[src/rtl/mem_port_arbiter_if.sv]
// Bundle of every signal on the shared memory port arbiter apart from clk/rst.
//   slave  : the arbiter's view (requests and memory read data in; grants,
//            responses and memory command out)
//   master : the view of the requesters plus memory array (the mirror image)
// Requester side : dbg_lock, req_*/we_*/addr_*/wdata_* in; gnt_*, rvalid_*, rdata out
// Memory side    : mem_en, mem_we, mem_addr, mem_wdata out; mem_rdata in
// Status         : busy (read in flight), last_gnt (0=F, 1=D, 2=G)
interface mem_port_arbiter_if #(
    parameter int ADDR_W = 10,
    parameter int DATA_W = 19
);
    logic              dbg_lock;
    logic              req_f, req_d, req_g;
    logic              we_f, we_d, we_g;
    logic [ADDR_W-1:0] addr_f, addr_d, addr_g;
    logic [DATA_W-1:0] wdata_f, wdata_d, wdata_g;
    logic              gnt_f, gnt_d, gnt_g;
    logic              rvalid_f, rvalid_d, rvalid_g;
    logic [DATA_W-1:0] rdata;
    logic              mem_en;
    logic              mem_we;
    logic [ADDR_W-1:0] mem_addr;
    logic [DATA_W-1:0] mem_wdata;
    logic [DATA_W-1:0] mem_rdata;
    logic              busy;
    logic [1:0]        last_gnt;

    modport slave (
        input  dbg_lock,
        input  req_f, req_d, req_g,
        input  we_f, we_d, we_g,
        input  addr_f, addr_d, addr_g,
        input  wdata_f, wdata_d, wdata_g,
        input  mem_rdata,
        output gnt_f, gnt_d, gnt_g,
        output rvalid_f, rvalid_d, rvalid_g,
        output rdata,
        output mem_en, mem_we, mem_addr, mem_wdata,
        output busy, last_gnt
    );

    modport master (
        output dbg_lock,
        output req_f, req_d, req_g,
        output we_f, we_d, we_g,
        output addr_f, addr_d, addr_g,
        output wdata_f, wdata_d, wdata_g,
        output mem_rdata,
        input  gnt_f, gnt_d, gnt_g,
        input  rvalid_f, rvalid_d, rvalid_g,
        input  rdata,
        input  mem_en, mem_we, mem_addr, mem_wdata,
        input  busy, last_gnt
    );
endinterface

[src/rtl/mem_port_arbiter.sv]
// Shares one synchronous-RAM port between instruction fetch (F), load/store (D)
// and debug/program loader (G). One command per grant, round-robin priority
// starting after the last winner, dbg_lock restricts the port to G. Reads park
// the arbiter in WAIT for RD_LAT cycles; the data-return cycle is also an
// arbitration cycle, so reads can issue back-to-back every RD_LAT cycles and
// writes every cycle.
// Ports:
//   clk, rst : clock, synchronous active-high reset
//   bus      : mem_port_arbiter_if.slave (requests, grants, read responses,
//              memory command/data, busy and last_gnt status)
module mem_port_arbiter #(
    parameter int ADDR_W = 10,
    parameter int DATA_W = 19,
    parameter int RD_LAT = 1
) (
    input  logic               clk,
    input  logic               rst,
    mem_port_arbiter_if.slave  bus
);
    localparam logic [0:0] S_IDLE   = 1'b0;
    localparam logic [0:0] S_WAIT   = 1'b1;
    localparam logic [2:0] LAT_INIT = 3'(RD_LAT);

    logic [0:0]        state;
    logic [2:0]        rd_cnt;
    logic [1:0]        owner;
    logic [1:0]        last_gnt_q;

    logic [2:0]        elig;       // {G, D, F}
    logic [1:0]        win_idx;
    logic              rsp_cycle;
    logic              arb_live;
    logic              grant;
    logic              win_we;
    logic [ADDR_W-1:0] win_addr;
    logic [DATA_W-1:0] win_wdata;

    always_comb begin
        elig      = {bus.req_g, bus.req_d & ~bus.dbg_lock, bus.req_f & ~bus.dbg_lock};
        // Read data is on mem_rdata in the last WAIT cycle; the port is free again then.
        rsp_cycle = (state == S_WAIT) && (rd_cnt == 3'd1);
        arb_live  = ~rst && ((state == S_IDLE) || rsp_cycle);

        // Search order begins with the requester after the previous winner.
        win_idx = 2'd0;
        case (last_gnt_q)
            2'd0: begin
                if (elig[1])      win_idx = 2'd1;
                else if (elig[2]) win_idx = 2'd2;
                else              win_idx = 2'd0;
            end
            2'd1: begin
                if (elig[2])      win_idx = 2'd2;
                else if (elig[0]) win_idx = 2'd0;
                else              win_idx = 2'd1;
            end
            default: begin
                if (elig[0])      win_idx = 2'd0;
                else if (elig[1]) win_idx = 2'd1;
                else              win_idx = 2'd2;
            end
        endcase
        grant = arb_live && (elig != 3'b000);

        case (win_idx)
            2'd0: begin
                win_we    = bus.we_f;
                win_addr  = bus.addr_f;
                win_wdata = bus.wdata_f;
            end
            2'd1: begin
                win_we    = bus.we_d;
                win_addr  = bus.addr_d;
                win_wdata = bus.wdata_d;
            end
            default: begin
                win_we    = bus.we_g;
                win_addr  = bus.addr_g;
                win_wdata = bus.wdata_g;
            end
        endcase
    end

    assign bus.gnt_f     = grant && (win_idx == 2'd0);
    assign bus.gnt_d     = grant && (win_idx == 2'd1);
    assign bus.gnt_g     = grant && (win_idx == 2'd2);
    assign bus.rvalid_f  = ~rst && rsp_cycle && (owner == 2'd0);
    assign bus.rvalid_d  = ~rst && rsp_cycle && (owner == 2'd1);
    assign bus.rvalid_g  = ~rst && rsp_cycle && (owner == 2'd2);
    assign bus.rdata     = bus.mem_rdata;
    assign bus.mem_en    = grant;
    assign bus.mem_we    = grant && win_we;
    assign bus.mem_addr  = win_addr;
    assign bus.mem_wdata = win_wdata;
    assign bus.busy      = ~rst && (state == S_WAIT);
    assign bus.last_gnt  = last_gnt_q;

    // Command issue / read-latency sequencing
    always_ff @(posedge clk) begin
        if (rst) begin
            state      <= S_IDLE;
            rd_cnt     <= 3'd0;
            owner      <= 2'd0;
            last_gnt_q <= 2'd2;
        end else begin
            if (grant) begin
                last_gnt_q <= win_idx;
            end
            if (grant && !win_we) begin
                state  <= S_WAIT;
                rd_cnt <= LAT_INIT;
                owner  <= win_idx;
            end else if (state == S_WAIT) begin
                if (rd_cnt <= 3'd1) begin
                    state  <= S_IDLE;
                    rd_cnt <= 3'd0;
                end else begin
                    rd_cnt <= rd_cnt - 3'd1;
                end
            end
        end
    end
endmodule

[src/flat_wrapper.sv]
// flat-port wrapper written by rule: the top's interface ports become plain ports
module mem_port_arbiter_flat 
#(
    parameter int ADDR_W = 10,
    parameter int DATA_W = 19,
    parameter int RD_LAT = 1
)
  (clk, rst, bus_dbg_lock, bus_req_f, bus_req_d, bus_req_g, bus_we_f, bus_we_d, bus_we_g, bus_addr_f, bus_addr_d, bus_addr_g, bus_wdata_f, bus_wdata_d, bus_wdata_g, bus_mem_rdata, bus_gnt_f, bus_gnt_d, bus_gnt_g, bus_rvalid_f, bus_rvalid_d, bus_rvalid_g, bus_rdata, bus_mem_en, bus_mem_we, bus_mem_addr, bus_mem_wdata, bus_busy, bus_last_gnt);
  mem_port_arbiter_if #(.ADDR_W(ADDR_W), .DATA_W(DATA_W)) bus_i ();
  input  logic clk;
  input  logic rst;
  input wire logic [$bits(bus_i.dbg_lock)-1:0] bus_dbg_lock;
  input wire logic [$bits(bus_i.req_f)-1:0] bus_req_f;
  input wire logic [$bits(bus_i.req_d)-1:0] bus_req_d;
  input wire logic [$bits(bus_i.req_g)-1:0] bus_req_g;
  input wire logic [$bits(bus_i.we_f)-1:0] bus_we_f;
  input wire logic [$bits(bus_i.we_d)-1:0] bus_we_d;
  input wire logic [$bits(bus_i.we_g)-1:0] bus_we_g;
  input wire logic [$bits(bus_i.addr_f)-1:0] bus_addr_f;
  input wire logic [$bits(bus_i.addr_d)-1:0] bus_addr_d;
  input wire logic [$bits(bus_i.addr_g)-1:0] bus_addr_g;
  input wire logic [$bits(bus_i.wdata_f)-1:0] bus_wdata_f;
  input wire logic [$bits(bus_i.wdata_d)-1:0] bus_wdata_d;
  input wire logic [$bits(bus_i.wdata_g)-1:0] bus_wdata_g;
  input wire logic [$bits(bus_i.mem_rdata)-1:0] bus_mem_rdata;
  output wire logic [$bits(bus_i.gnt_f)-1:0] bus_gnt_f;
  output wire logic [$bits(bus_i.gnt_d)-1:0] bus_gnt_d;
  output wire logic [$bits(bus_i.gnt_g)-1:0] bus_gnt_g;
  output wire logic [$bits(bus_i.rvalid_f)-1:0] bus_rvalid_f;
  output wire logic [$bits(bus_i.rvalid_d)-1:0] bus_rvalid_d;
  output wire logic [$bits(bus_i.rvalid_g)-1:0] bus_rvalid_g;
  output wire logic [$bits(bus_i.rdata)-1:0] bus_rdata;
  output wire logic [$bits(bus_i.mem_en)-1:0] bus_mem_en;
  output wire logic [$bits(bus_i.mem_we)-1:0] bus_mem_we;
  output wire logic [$bits(bus_i.mem_addr)-1:0] bus_mem_addr;
  output wire logic [$bits(bus_i.mem_wdata)-1:0] bus_mem_wdata;
  output wire logic [$bits(bus_i.busy)-1:0] bus_busy;
  output wire logic [$bits(bus_i.last_gnt)-1:0] bus_last_gnt;
  assign bus_i.dbg_lock = bus_dbg_lock;
  assign bus_i.req_f = bus_req_f;
  assign bus_i.req_d = bus_req_d;
  assign bus_i.req_g = bus_req_g;
  assign bus_i.we_f = bus_we_f;
  assign bus_i.we_d = bus_we_d;
  assign bus_i.we_g = bus_we_g;
  assign bus_i.addr_f = bus_addr_f;
  assign bus_i.addr_d = bus_addr_d;
  assign bus_i.addr_g = bus_addr_g;
  assign bus_i.wdata_f = bus_wdata_f;
  assign bus_i.wdata_d = bus_wdata_d;
  assign bus_i.wdata_g = bus_wdata_g;
  assign bus_i.mem_rdata = bus_mem_rdata;
  assign bus_gnt_f = bus_i.gnt_f;
  assign bus_gnt_d = bus_i.gnt_d;
  assign bus_gnt_g = bus_i.gnt_g;
  assign bus_rvalid_f = bus_i.rvalid_f;
  assign bus_rvalid_d = bus_i.rvalid_d;
  assign bus_rvalid_g = bus_i.rvalid_g;
  assign bus_rdata = bus_i.rdata;
  assign bus_mem_en = bus_i.mem_en;
  assign bus_mem_we = bus_i.mem_we;
  assign bus_mem_addr = bus_i.mem_addr;
  assign bus_mem_wdata = bus_i.mem_wdata;
  assign bus_busy = bus_i.busy;
  assign bus_last_gnt = bus_i.last_gnt;
  mem_port_arbiter #(.ADDR_W(ADDR_W), .DATA_W(DATA_W), .RD_LAT(RD_LAT)) u_core (.clk(clk), .rst(rst), .bus(bus_i));
endmodule
[config.mk]
export PLATFORM = ihp-sg13g2
export DESIGN_NAME = mem_port_arbiter_flat
export DESIGN_NICKNAME = d
export VERILOG_FILES = /design/src/rtl/mem_port_arbiter_if.sv /design/src/rtl/mem_port_arbiter.sv /design/src/flat_wrapper.sv
export SDC_FILE = /design/constraint.sdc
export NUM_CORES = 1
export LEC_CHECK = 0
export BUFFER_PORTS_ARGS = -buffer_cell sg13g2_buf_2
export CORE_UTILIZATION = 30
export DETAILED_ROUTE_END_ITERATION = 10
export HOLD_SLACK_MARGIN = 0.05
export PLACE_DENSITY = 0.85
export SLEW_MARGIN = 0
export SYNTH_ARGS = -nofsm -noshare
export SYNTH_HDL_FRONTEND = slang
export SYNTH_SLANG_ARGS = --single-unit
[constraint.sdc]
create_clock -name clk -period 3 [get_ports clk]
set_clock_uncertainty 0.05 [all_clocks]
set_input_delay 0.3 -clock clk [delete_from_list [all_inputs] [get_ports clk]]
set_output_delay 0.3 -clock clk [all_outputs]
set_load 0.02 [all_outputs]
=== Yosys cells after proc, flatten, opt, wreduce, memory -nomap -nowiden ===
Index checks and enable logic that the tools add are counted.

* Add/sub/neg operators: 1
* Magnitude comparators: 1
* Eq/ne operators: 6
* Multiplexer cells: 16
* Bitwise gates (word level): 5
* Reductions and logical operators: 21

{| class="wikitable"
|+ Operators with widths
! cell !! count
|-
| $pmux 19 s2 || 1
|-
| $pmux 10 s2 || 1
|-
| $logic_and 1x1->1 || 13
|-
| $mux 2 || 5
|-
| $eq 2x1->1 const B || 3
|-
| $logic_not 2->1 || 3
|-
| $mux 1 || 6
|-
| $eq 2x2->1 const B || 2
|-
| $pmux 2 s2 || 1
|-
| $eq 3x1->1 const B || 1
|-
| $le 3x1->1 const B || 1
|-
| $mux 3 || 1
|-
| $not 1->1 || 3
|-
| $reduce_bool 3->1 || 1
|-
| $sub 3x1->3 const B || 1
|-
| $and 1x1->1 || 2
|-
| $pmux 1 s2 || 1
|-
| $reduce_bool 2->1 || 1
|-
| $reduce_or 2->1 || 1
|-
| $logic_not 1->1 || 1
|-
| $logic_or 1x1->1 || 1
|}

* Register bits after elaboration: 8
* Input bits: 115
* Output and inout port bits: 59

=== Logic depth before layout (Yosys ltp) ===
* Depth in word-level cells: 10
* Gate-level depth with buffers: 8
* Mapped depth without buffers: 5

=== Worst setup path after synthesis ===
Ideal clock, no wire load.

* Path kind: register to output
* From: reg u_core.last_gnt_q[1], in the netlist u_core.bus.last_gnt[1]
* To: out bus_mem_addr[0]
* Arrival time: 1152 ps
* Required time: 2650 ps
* Path slack: 1498 ps
* Stages on the path, launching flop included: 9
* Path buffers: 3
* Cell sequence: dfrbpq_1 > or2_1 > a21oi_1 > or2_1 > buf_2 > or2_1 > buf_1 > buf_2 > o21ai_1

* Longest elaborated chain between the ends: 4
* Elaborated cells on any way between the ends: 6
* Those cells by class: eq/ne: 2; mux: 2; reduce/logical: 2

{| class="wikitable"
|+ Ends and longest elaborated chain
! element !! RTL line !! text
|-
| start, declared || mem_port_arbiter.sv:27 || <nowiki>logic [1:0] last_gnt_q;</nowiki>
|-
| start signal, assigned || mem_port_arbiter.sv:107 || <nowiki>last_gnt_q <= win_idx;</nowiki>
|-
| $eq 2x1->1 or $logic_not 2->1 (tied branches) || mem_port_arbiter.sv:46 || <nowiki>case (last_gnt_q)</nowiki>
|-
| $pmux 2 s2 * || mem_port_arbiter.sv:46 ||
|-
| $eq 2x1->1 or $logic_not 2->1 (tied branches) || mem_port_arbiter.sv:65 || <nowiki>case (win_idx)</nowiki>
|-
| $pmux 10 s2 * || mem_port_arbiter.sv:65 ||
|-
| end, declared || flat_wrapper.sv:35 || <nowiki>output wire logic [$bits(bus_i.mem_addr)-1:0] bus_mem_addr;</nowiki>
|}

Mark *: on every way between the ends. The rest lies on a longest branch, timed or not.

=== Worst setup path after layout ===
* From: in bus_req_f
* To: out bus_mem_wdata[18]

* Longest elaborated chain between the ends: 6
* Elaborated cells on any way between the ends: 8
* Those cells by class: eq/ne: 1; mux: 5; bitwise: 1; reduce/logical: 1

{| class="wikitable"
|+ Ends and longest elaborated chain
! element !! RTL line !! text
|-
| start, declared || flat_wrapper.sv:13 || <nowiki>input wire logic [$bits(bus_i.req_f)-1:0] bus_req_f;</nowiki>
|-
| $and 1x1->1 * || mem_port_arbiter.sv:39 || <nowiki>elig = {bus.req_g, bus.req_d & ~bus.dbg_lock, bus.req_f & ~bus.dbg_lock};</nowiki>
|-
| $mux 1 || mem_port_arbiter.sv:54 || <nowiki>else if (elig[0]) win_idx = 2'd0;</nowiki>
|-
| $mux 2 || mem_port_arbiter.sv:53 || <nowiki>if (elig[2]) win_idx = 2'd2;</nowiki>
|-
| $pmux 2 s2 * || mem_port_arbiter.sv:46 ||
|-
| $eq 2x1->1 or $logic_not 2->1 (tied branches) || mem_port_arbiter.sv:65 ||
|-
| $pmux 19 s2 * || mem_port_arbiter.sv:65 ||
|-
| end, declared || flat_wrapper.sv:36 || <nowiki>output wire logic [$bits(bus_i.mem_wdata)-1:0] bus_mem_wdata;</nowiki>
|}

Marked as above.

==> metrics.md <==
| Metric | Value |
|---|---|
| Vias in the first global route | `between 1,500 and 2,000` |
| Synth top area cells | `dfrbpq_1 (20%), a22oi_1 (17%), o21ai_1 (15%), inv_1 (11%), buf_1 (9.6%)` |
| Setup Fix Bufs, Post-CTS | `0` |
| Final setup TNS | `0 ps` |
| Initial core utilization | `slightly above 30%` |
| HP Class | `reg2reg` |
| Worst path cell trace | `buf_2 -> or2_1 -> a221oi_1 -> or2_1 -> buf_1 -> buf_1 -> o21ai_1 -> buf_2` |
| Seq cells post-synth | `8` |
| Main combinational cell family by area after synthesis | `compound AO/OA/AOI/OAI gates` |
| Metal3 WL post-DR | `approximately 3200 um` |
| Status | `complete, no violations` |
| I/O pins | `between 150 and 200` |
| Final setup viols | `0` |
| Worst skew pair latency | `around 160 ps` |
| N_diodes | `0` |
| Crit path time final | `approximately 2000 ps` |
| Max-slew headroom | `82.8%` |
| Share of layout cells above drive strength 1 | `44.1%` |
| Pwr Density | `between 150 and 200 nW/um^2` |
| Vias per inst | `just over 5` |
| Die area | `about 13,000 sq um` |
| Max-fanout violation count | `0` |
| Leading area contributor after synthesis | `dfrbpq_1` |
| GRT overflow | `0` |
| Area Overhead vs Synth | `58.8%` |
| Setup crit start kind | `input port` |
| Main flop type after synthesis | `dfrbpq_1` |
| Gr usage total | `between 7 and 8%` |
| DRC violations left | `0` |
| DP Area | `between 3000 and 4000 sq um` |
| Max incr delay on CP | `380 ps` |
| YS warnings | `1` |
| Nets | `roughly 430` |
| Max cap viols | `0` |
| First-pass GRT wire length | `~11,000 um` |
| Fill cells | `between 400 and 500` |
| Final Cell Area | `about 3100 sq um` |
| Multi-input logic area | `1110 sq um` |
| RSZ-0062 raised after global routing | `false` |
| Crit path max fanout | `8` |
| Commonest cells in the netlist | `inv_1 (38), o21ai_1 (33), a22oi_1 (30)` |
| Critical path endpoint category | `output pin` |
| Slowest cell on the critical path | `a221oi_1` |
| Detailed Route WL | `~7400 um` |
| Worst EP required | `2650 ps` |
| Mux share of post-synthesis cell area | `under 10%` |
| Die H | `116 um` |
| Bufs on Longest Clock Path | `2` |
| Xor-xnor portion of the synthesized cell area | `0%` |
| Count leader, synth | `inv_1` |
| CTS resizes | `0` |
| Leak pwr | `222 nW` |
| Clock Pin Slew Worst Setup and Hold Paths | `about 30 ps` |
| CTS tree | `done` |
| Routed len/inst | `23.6 um` |
| FF/Latch Area | `about 390 sq um` |
| Final hold slack | `between 200 and 300 ps` |
| Metal4 wire len | `~240 um` |
| IO buf count | `135` |
| Setup CP Type | `in2out` |
| CP arrival | `1650 ps` |
| Final slew viol count | `0` |
| Tcrit/Tclk final | `around 67%` |
| WHS Path Cells | `1` |
| Initial antenna violation count | `0` |
| Die X | `between 100 and 150 um` |
| Initial DRC count | `66` |
| CTS buffer count | `3` |
| Reg2Reg Depth | `5` |
| Maximum VDD drop | `approximately 0.0021 V` |
| DP Wirelength | `~6700 um` |
| Largest net degree at the start of global routing | `9` |
| Cells after synthesis | `190` |
| Syn Area/Cell | `10.4 sq um` |
| Fmax | `about 500 MHz` |
| Count of hold buffers inserted by post-cts repair | `0` |
| Drt pass-1 iters | `4` |
| Cell area after synthesis | `slightly below 2000 sq um` |
| H-tree lvl count | `1` |
| Top-area cell type share of the netlist area | `19.9%` |
| ANT nets after route | `0` |
| Complex-gate fraction of the synthesized area | `a little over a third` |
| Num rows | `21` |
| Post-synthesis simple-gate area fraction | `between 10% and 20%` |
| Slew @ Worst Pin | `~430 ps` |
| Core area | `roughly 6400 sq um` |
| Fin. Hold Viols | `0` |
| Tap cells | `0` |
| Synth unique cells | `26` |
| GPL Wtd Cong | `between 0.5 and 0.6` |
| DR vias | `1,619` |
| Metal2 Wirelength | `between 3000 and 4000 um` |
| Clock root buffer | `buf_4` |
| Clk sinks | `8` |
| Sequential area share after synthesis | `around 20%` |
## cell type report
class,instances,share of cell area [%]
timing repair buffer,147,42.0
multi-input combinational,111,35.6
sequential,8,12.5
inverter,38,6.62
tie,8,1.86
clock buffer,3,1.39
## critical path: cells and delay by family
kind,cells,cell delay [ps]
buf+inv,4,530
compound gates,2,470
simple gates,2,350
## layer usage
| metal | vias up | track usage (%) | share of wire [%] |
|---|---|---|---|
| Metal1 | 876 | - | - |
| Metal2 | 693 | 18.0 | 53 |
| Metal5 | - | 0 | 0 |
| Metal3 | 50 | 11.0 | 44 |
| Metal4 | 0 | 0.0702 | 3.2 |
## power breakdown
| group | internal, mW | switching [mW] |
|---|---|---|
| combinational | 0.116 | 0.150 |
| clock | 0.0365 | 0.0213 |
| sequential | 0.155 | 0.00545 |
## layout by cell type (no fill, tap or decap)
cell,n
buf_1,12
tiehi,8
and2_1,3
a221oi_1,2
nor2b_1,5
nor4_2,1
o21ai_1,33
or4_1,1
nor2_1,7
and3_1,1
nand3_1,2
dfrbpq_1,8
nand3b_1,1
nor3_1,4
nand2_1,1
buf_4,3
a21oi_1,6
or3_1,1
buf_2,135
mux2_1,2
and4_1,1
inv_1,38
nand2b_1,5
or2_1,4
a22oi_1,30
a21o_1,1
## sequential cells by signal, summed over array words and instances, names as in the netlist
name and count:
u_core.owner 2, u_core.bus.last_gnt 2, u_core.state 1, u_core.rd_cnt 3
## cells by family (layout without fill, tap and decap cells)
group	count (synthesis)	in the layout
and+or+nand+nor	37	37
other	1	8
AOI/OAI and AO/OA	72	72
DFF	8	8
buffers and inverters	70	188
muxes	2	2
## stage by stage
step	instances	power [mW]	utilization, %	worst slack [ps]
after floorplan	197	0.324	-	1500
after global placement	312	0.423	48.2	1050
after detailed placement	312	0.428	48.2	975
after CTS	315	0.487	48.8	976
after global routing	315	0.513	48.8	825
final	315	0.484	48.8	1000
## worst paths after layout
check,to,start,slack [ps]
hold reg to reg,u_core.rd_cnt[2],u_core.rd_cnt[2],260
setup reg to reg,u_core.owner[0],u_core.bus.last_gnt[1],1480
setup / recovery,bus_mem_wdata[18],bus_req_f,1000
hold / removal,u_core.rd_cnt[2],u_core.rd_cnt[2],260
(Power assumes the default switching activity.)
